### src/rtl/fetch_unit.sv
`timescale 1ns/1ps
// Instruction-fetch stage: PC register, direct-mapped instruction cache and a
// line refill FSM delivering one registered instruction per cycle to decode.
module fetch_unit #(
  parameter int ADDR_W = 32,
  parameter int LINE_WORDS = 4,
  parameter int NUM_LINES = 16,
  parameter logic [ADDR_W-1:0] RESET_PC = '0
) (
  input  logic                      clk,
  input  logic                      rst,
  input  logic                      redirect_valid,
  input  logic [ADDR_W-1:0]         redirect_target,
  input  logic                      stall,
  output logic [31:0]               instruction,
  output logic                      inst_valid,
  output logic [ADDR_W-1:0]         pc,
  output logic                      mem_req,
  output logic [ADDR_W-1:0]         mem_addr,
  input  logic                      mem_ready,
  input  logic [32*LINE_WORDS-1:0]  mem_data,
  output logic                      dbg_state
);

  localparam int OW = $clog2(LINE_WORDS);
  localparam int IW = $clog2(NUM_LINES);
  localparam int TW = ADDR_W - OW - IW - 2;

  typedef enum logic {
    S_RUN    = 1'b0,
    S_REFILL = 1'b1
  } state_t;

  state_t state_q, state_d;

  logic [ADDR_W-1:0] pc_q, pc_d;
  logic [ADDR_W-1:0] pend_pc_q, pend_pc_d;
  logic              pend_valid_q, pend_valid_d;
  logic [31:0]       instr_d;
  logic [ADDR_W-1:0] pc_out_d;
  logic              inst_valid_d;
  logic              fill_en;

  // Cache storage: only the valid bits carry a reset.
  logic [31:0]          data_q [NUM_LINES][LINE_WORDS];
  logic [TW-1:0]        tag_q  [NUM_LINES];
  logic [NUM_LINES-1:0] valid_q;
  logic [31:0]          fill_row [LINE_WORDS];

  logic [OW-1:0]     pc_off;
  logic [IW-1:0]     pc_idx;
  logic [TW-1:0]     pc_tag;
  logic              hit;
  logic [ADDR_W-1:0] pc_inc;
  logic [ADDR_W-1:0] redirect_pc;
  logic [ADDR_W-1:0] line_base;
  logic [1:0]        unused_target_lsbs;

  assign pc_off      = pc_q[OW+1:2];
  assign pc_idx      = pc_q[OW+IW+1:OW+2];
  assign pc_tag      = pc_q[ADDR_W-1:OW+IW+2];
  assign hit         = valid_q[pc_idx] && (tag_q[pc_idx] == pc_tag);
  assign pc_inc      = pc_q + ADDR_W'(4);
  assign redirect_pc = {redirect_target[ADDR_W-1:2], 2'b00};
  assign line_base   = {pc_q[ADDR_W-1:OW+2], {(OW+2){1'b0}}};
  assign unused_target_lsbs = redirect_target[1:0];
  assign dbg_state   = (state_q == S_REFILL);

  for (genvar g = 0; g < LINE_WORDS; g++) begin : g_fill_split
    assign fill_row[g] = mem_data[g*32 +: 32];
  end

  // Refill handshake: mem_req is high for the whole of REFILL with mem_addr
  // held at the line base of pc_q; the cycle mem_ready is high the line is
  // taken, and mem_req drops on the following cycle.
  always_comb begin
    state_d      = state_q;
    pc_d         = pc_q;
    pend_pc_d    = pend_pc_q;
    pend_valid_d = pend_valid_q;
    instr_d      = instruction;
    pc_out_d     = pc;
    inst_valid_d = inst_valid;
    fill_en      = 1'b0;
    mem_req      = 1'b0;
    mem_addr     = '0;

    case (state_q)
      S_RUN: begin
        if (redirect_valid) begin
          // Redirect beats both stall and the sequential update.
          pc_d         = redirect_pc;
          inst_valid_d = 1'b0;
        end else if (hit) begin
          if (!stall) begin
            instr_d      = data_q[pc_idx][pc_off];
            pc_out_d     = pc_inc;
            inst_valid_d = 1'b1;
            pc_d         = pc_inc;
          end
        end else begin
          state_d = S_REFILL;
          if (!stall) begin
            inst_valid_d = 1'b0;
          end
        end
      end

      S_REFILL: begin
        mem_req  = 1'b1;
        mem_addr = line_base;
        // A valid output held by stall survives only until decode takes it.
        if (!stall) begin
          inst_valid_d = 1'b0;
        end
        if (mem_ready) begin
          fill_en      = 1'b1;
          state_d      = S_RUN;
          pend_valid_d = 1'b0;
          if (redirect_valid) begin
            pc_d = redirect_pc;
          end else if (pend_valid_q) begin
            pc_d = pend_pc_q;
          end
        end else if (redirect_valid) begin
          // The refill is never aborted; the newest target waits for it.
          pend_pc_d    = redirect_pc;
          pend_valid_d = 1'b1;
        end
      end

      default: begin
        state_d = S_RUN;
      end
    endcase
  end

  always_ff @(posedge clk) begin
    if (rst) begin
      state_q      <= S_RUN;
      pc_q         <= RESET_PC;
      pend_pc_q    <= '0;
      pend_valid_q <= 1'b0;
      instruction  <= '0;
      pc           <= '0;
      inst_valid   <= 1'b0;
    end else begin
      state_q      <= state_d;
      pc_q         <= pc_d;
      pend_pc_q    <= pend_pc_d;
      pend_valid_q <= pend_valid_d;
      instruction  <= instr_d;
      pc           <= pc_out_d;
      inst_valid   <= inst_valid_d;
    end
  end

  always_ff @(posedge clk) begin
    if (rst) begin
      valid_q <= '0;
    end else if (fill_en) begin
      valid_q[pc_idx] <= 1'b1;
    end
  end

  always_ff @(posedge clk) begin
    if (fill_en && !rst) begin
      data_q[pc_idx] <= fill_row;
      tag_q[pc_idx]  <= pc_tag;
    end
  end

endmodule

### config.mk
export PLATFORM = ihp-sg13g2
export DESIGN_NAME = fetch_unit
export DESIGN_NICKNAME = d
export VERILOG_FILES = /design/src/rtl/fetch_unit.sv
export SDC_FILE = /design/constraint.sdc
export NUM_CORES = 2
export LEC_CHECK = 0
export ABC_AREA = 1
export BUFFER_PORTS_ARGS = -buffer_cell sg13g2_buf_1
export CORE_ASPECT_RATIO = 1.2
export CORE_MARGIN = 35
export CORE_UTILIZATION = 39
export CTS_CLUSTER_SIZE = 7
export DETAILED_ROUTE_END_ITERATION = 6
export GPL_ROUTABILITY_DRIVEN = 0
export SYNTH_ARGS = -nofsm -noshare
export SYNTH_HDL_FRONTEND = slang
export SYNTH_SLANG_ARGS = --single-unit
### constraint.sdc
create_clock -name clk -period 2.6 [get_ports clk]
set_clock_uncertainty 0.1 [all_clocks]
set_input_delay 0.26 -clock clk [delete_from_list [all_inputs] [get_ports clk]]
set_output_delay 0.26 -clock clk [all_outputs]
set_load 0.005 [all_outputs]
# Word level (Yosys, flattened, before mapping)
# Memory sizes are Yosys's and may differ from the RTL's. A register that Yosys moved wholly into a read port is not among the register bits.
# Index checks and enable logic that the tools add are counted.
[totals]
mem_bits_rw = 2432
wordCells = 70
ff_bits = 145
n_memories = 2
[mem_list]
columns = ["memory", "depth", "width", "rd", "rd_ports_with_merged_regs", "wr", "line", "rtl"]
rows = [
  ["data_q", 16, 128, 1, 1, 1, "45", "logic [31:0] data_q [NUM_LINES][LINE_WORDS];"],
  ["tag_q", 16, 24, 1, 1, 1, "46", "logic [TW-1:0] tag_q [NUM_LINES];"],
]
[classes]
magnitude_cmp = 3
reduce_logical = 9
addsub = 1
bitwise_logic = 6
n_mux = 35
n_eq_ne = 6
[op_table]
columns = ["op", "n"]
rows = [
  ["2-to-1 mux 32 bit", 9],
  ["binary-select mux 32 bit (select 2 bit)", 1],
  ["case mux 32 bit (2 select lines)", 1],
  ["adder 32 x 3 -> 32 bit, second input constant", 1],
  ["equality test 24 bit", 1],
  ["2-to-1 mux 1 bit", 16],
  ["2-to-1 mux 4 bit", 4],
  ["OR 16 bit", 1],
  ["AND reduction 4 bit", 2],
  ["inequality test 3 bit, second input constant", 2],
  ["< comparator 4 x 5 -> 1 bit, second input constant", 1],
  ["binary-select mux 1 bit (select 4 bit)", 1],
  ["demux 1 bit (select 4 bit)", 1],
  [">= comparator 4 x 1 -> 1 bit, second input constant", 1],
  ["inequality test 4 bit, second input constant", 1],
  ["NOT 1 bit", 4],
  ["case mux 1 bit (2 select lines)", 2],
  [">= comparator 3 bit, second input constant", 1],
  ["logical AND 1 bit", 3],
  ["inequality test 3 x 2 -> 1 bit, second input constant", 1],
  ["NOT 2 -> 3 bit", 1],
  ["AND reduction 3 bit", 1],
  ["inequality test 2 bit, second input constant", 1],
  ["AND reduction 2 bit", 1],
  ["2 further kinds", 2],
]

# Depth between registers and ports, before layout
[depth]
word_depth = 8
depth_mapped = 23
mapped_depth_nobuf = 18

# Least setup slack after synthesis
# OpenSTA, ideal clock, no wires.
[synth_path]
path_kind = "register -> register"
startpoint = "reg pc_q[3]"
endpoint = "reg pc_q[31]"
stages_incl_launch_ff = 22
t_arrival_ns = 2.030
setup_slack_ns = 0.348
setup_ns = 0.122
synth_period_minus_slack_ns = 2.252
cell_sequence = "dfrbpq_1 buf_8 nand2_1 buf_4 inv_4 nand4_1 buf_4 nor3_2 nand4_1 buf_4 nor3_2 nand4_1 buf_4 nor3_2 nand3_1 buf_2 nor3_2 buf_8 nand2_2 nand2_2 nand3_1 a21oi_2"
[synth_between]
elab_chain_len = 5
[synth_lines]
columns = ["item", "line", "rtl"]
rows = [
  ["start: declaration", "36", "logic [ADDR_W-1:0] pc_q, pc_d;"],
  ["start signal: assignment", "149", "pc_q <= pc_d;"],
  ["adder 32 x 3 -> 32 bit", "63", "assign pc_inc = pc_q + ADDR_W'(4);"],
  ["2-to-1 mux 32 bit", "95", "if (!stall) begin"],
  ["2-to-1 mux 32 bit", "94", "end else if (hit) begin"],
  ["2-to-1 mux 32 bit", "90", "if (redirect_valid) begin"],
  ["case mux 32 bit (2 select lines)", "88", "case (state_q)"],
]
# No other way between the ends. The select of a mux whose other input is x is not followed.
# A chain may end at the register's enable or synchronous reset.

==> results.md <==
* Post-detail-place hpwl at 431000 um
* Initial antenna violation count at 29
* Die W at about 760 um
* Worst Setup Start Kind: flip-flop
* DRT Pass-1 Iters at 7
* Synthesized area at between 0.2 and 0.25 sq mm
* N_diodes at 0
* Critical path endpoint category: flip-flop
* DRT antenna net count at 0
* Critical path required time at about 2.8 ns
* Final nets at 18900
* Die area at 0.686 sq mm
* IO Pins at ~260
* Share of cells above drive strength 1 at a little over 6%
* Max Root-Sink Buffers at 4
* WP data arrival at around 2.8 ns
* Clock slew seen by the registers of the worst setup and hold paths at 0.02 ns
* Commonest non-fill, non-tap cells in the layout: o21ai_1, nand2_1, tiehi, dfrbpq_1, buf_1
* Max-fanout violation count at 0
* Vias in the first global route at about 110k
* Outcome: finished, final reports clean
* Worst IR Drop VDD at between 15000 and 20000 uV
* Gr usage total at between 10% and 20%
* Post-place setup slack at -0.407 ns
* Avg Cell Area, Syn at about 16 sq um
* Slew Limit Fails at 0
* LEAKAGE at 19700 nW
* Pwr/cell area at between 300 and 400 mW/mm^2
* # Max-Cap Violations at 0
* Final setup fails at 0
* Post-synthesis sequential area ratio at 56.4%
* Vias at 109000
* Netlist cell types at 31
* Design area at 0.279 sq mm
* Post-route setup TNS at 0 ns
* Crit-path max FO at 8
* Avg WL per Cell at 29.9 um
* Fin crit period at ~2.5 ns
* Largest net degree at the start of global routing at 9
* Total CTS buffers at between 400 and 500
* Dominant cells by area after synthesis: dfrbpq_1, o21ai_1, nand2_1, nand3_1, nand2b_1
* Number of H-tree levels at 6
* Area Overhead vs Synth at 24.4%
* Core area at approximately 0.57 sq mm
* Worst-Skew Late Latency at approximately 0.47 ns
* Placed cell area at around 0.25 sq mm
* Tap Cells at 0
* Starting density of the core at about two fifths
* Final period utilization at between 90% and 100%
* Die height at roughly 900 um
* Min Hold Slack at around 0.18 ns
* CP Class: flip-flop to flip-flop
* Clk sinks at roughly 2600
* DR vias/cell at between 5 and 6
* Filler Cell Count at between 30000 and 40000
* Rel. slew slack at roughly 78%
* Post-synthesis instance total at between 10000 and 15000
* Iter 0 DRT Violations at between 5000 and 6000
* TritonCTS clock tree: done
* Drt drc at 0
* Wire length of the first global-routing pass at 816000 um
* Seq cells post-synth at between 2000 and 3000
* Slew @ Worst Pin at 0.563 ns
* HP Class: flip-flop to flip-flop
* Hold Vio Cnt, Final at 0
* Area share of the largest cell type after synthesis at between 50 and 60%
* PortBufs at approximately 260
* Total gr overflow at 0
* Detailed Route WL at about 560000 um
* Core Util, Final at roughly half
* Area leader, netlist: dfrbpq_1
* Row cnt at around 220
* RSZ-0062 raised after global routing: yes
* Warning count from the yosys run at 1
* Most common cell after layout, fill and taps aside: o21ai_1
* F_max at ~400 MHz
* Setup ws final at around 0.060 ns
* CTS Root Buffer Type: buf_16
==> layer usage <==
metal   vias to the layer above  global-route usage, %  routed length, um  part of all wire, %
Metal1                    55900                      -                  -                    -
Metal4                       65                  0.219              21300                  3.8
Metal5                        -                      0                540                0.096
Metal3                     2606                   17.1             259000                   46
Metal2                    50400                   23.3             279000                   50
==> through the flow <==
| stage | total power [W] | std cells |
|---|---|---|
| 2_1_floorplan | 0.0676 | 16900 |
| 3_3_place_gp | 0.0720 | 18100 |
| 6_report | 0.111 | 18700 |
| 4_1_cts | 0.110 | 18700 |
| 3_5_place_dp | 0.0722 | 18100 |
| 5_1_grt | 0.114 | 18700 |
==> cell type report <==
cell class,count,area [sq um],share of cell area (%)
flip-flops and latches,2577,126000,45.3
multi-input cells,9656,83700,30.0
repair buffers,2704,25200,9.06
clock buffers,457,20700,7.44
tie cells,2583,18700,6.73
inverters,745,4070,1.46
clock inverters,2,18.1,0.00651
==> cell usage after synthesis <==
| master | number |
|---|---|
| a21o_1 | 18 |
| a21oi_1 | 773 |
| a21oi_2 | 1 |
| a221oi_1 | 55 |
| a22oi_1 | 66 |
| and2_1 | 13 |
| and3_1 | 17 |
| buf_1 | 1233 |
| buf_2 | 120 |
| buf_4 | 16 |
| buf_8 | 5 |
| dfrbpq_1 | 2577 |
| inv_1 | 744 |
| inv_4 | 1 |
| mux2_1 | 17 |
| nand2_1 | 2692 |
| nand2_2 | 8 |
| nand2b_1 | 1212 |
| nand3_1 | 1397 |
| nand3b_1 | 7 |
| nand4_1 | 6 |
| nor2_1 | 174 |
| nor2_2 | 2 |
| nor2b_1 | 60 |
| nor3_1 | 65 |
| nor3_2 | 4 |
| nor4_1 | 19 |
| o21ai_1 | 3033 |
| tiehi | 1 |
| tielo | 1 |
| xnor2_1 | 17 |
==> sequential cells by signal, summed over array words and instances (netlist names), named ones only <==
name          count
data_q         2048
dbg_state         1
inst_valid        1
instruction      32
pc               30
pc_q             30
pend_pc_q        30
pend_valid_q      1
tag_q           384
valid_q          16
==> cell families after synthesis <==
| group | share of synthesized area (%) |
|---|---|
| AOI/OAI and AO/OA | 16.2 |
| xor gates and xnor gates | 0.110 |
| buffers and inverters | 6.45 |
| DFF | 56.4 |
| muxes | 0.138 |
| other | 0.00648 |
| and+or+nand+nor | 20.7 |
==> worst max-delay path, cell delays in order (launching register included) <==
cell and delay [ns]:
dfrbpq_2 0.25, buf_16 0.12, buf_16 0.08, buf_8 0.06
buf_4 0.10, a21oi_2 0.06, o21ai_1 0.04, a21oi_1 0.08
nand3b_1 0.12, o21ai_1 0.12, nor2_1 0.09, nor3_1 0.10
nor2b_1 0.13, nand3b_1 0.11, nor2_2 0.07, nand2_2 0.13
buf_2 0.12, nand2_2 0.04, nand2_2 0.09, inv_2 0.08
buf_8 0.09, nor2_1 0.03, nor3_1 0.09, buf_2 0.12
==> power by group <==
group | total, W | internal [W] | switching [W]
Clock | 0.0384 | 0.0255 | 0.0129
Sequential | 0.0603 | 0.0591 | 0.00118
Combinational | 0.0121 | 0.00463 | 0.00745
Total | 0.111 | 0.0892 | 0.0215
==> worst paths after layout <==
check | depth (start not counted) | slack, ns | from | to
hold reg to reg | 2 | 0.18 | data_q[12][9] | data_q[12][9]
setup reg to reg | 23 | 0.06 | flip-flop | pc_q[7]
setup / recovery | 23 | 0.06 | flip-flop | pc_q[7]
hold / removal | 2 | 0.18 | data_q[12][9] | data_q[12][9]
==> timing repair <==
| action | CTS | global route |
|---|---|---|
| setup buffers | 2 | 7 |
| pin swaps | 4 | 30 |
| hold buffers | 165 | 0 |
| gates resized for setup | 71 | 221 |
| endpoints found under the hold margin | 1000 | 0 |
| setup endpoints to repair | 97 | 97 |
Power figures use the tool's default switching activity.
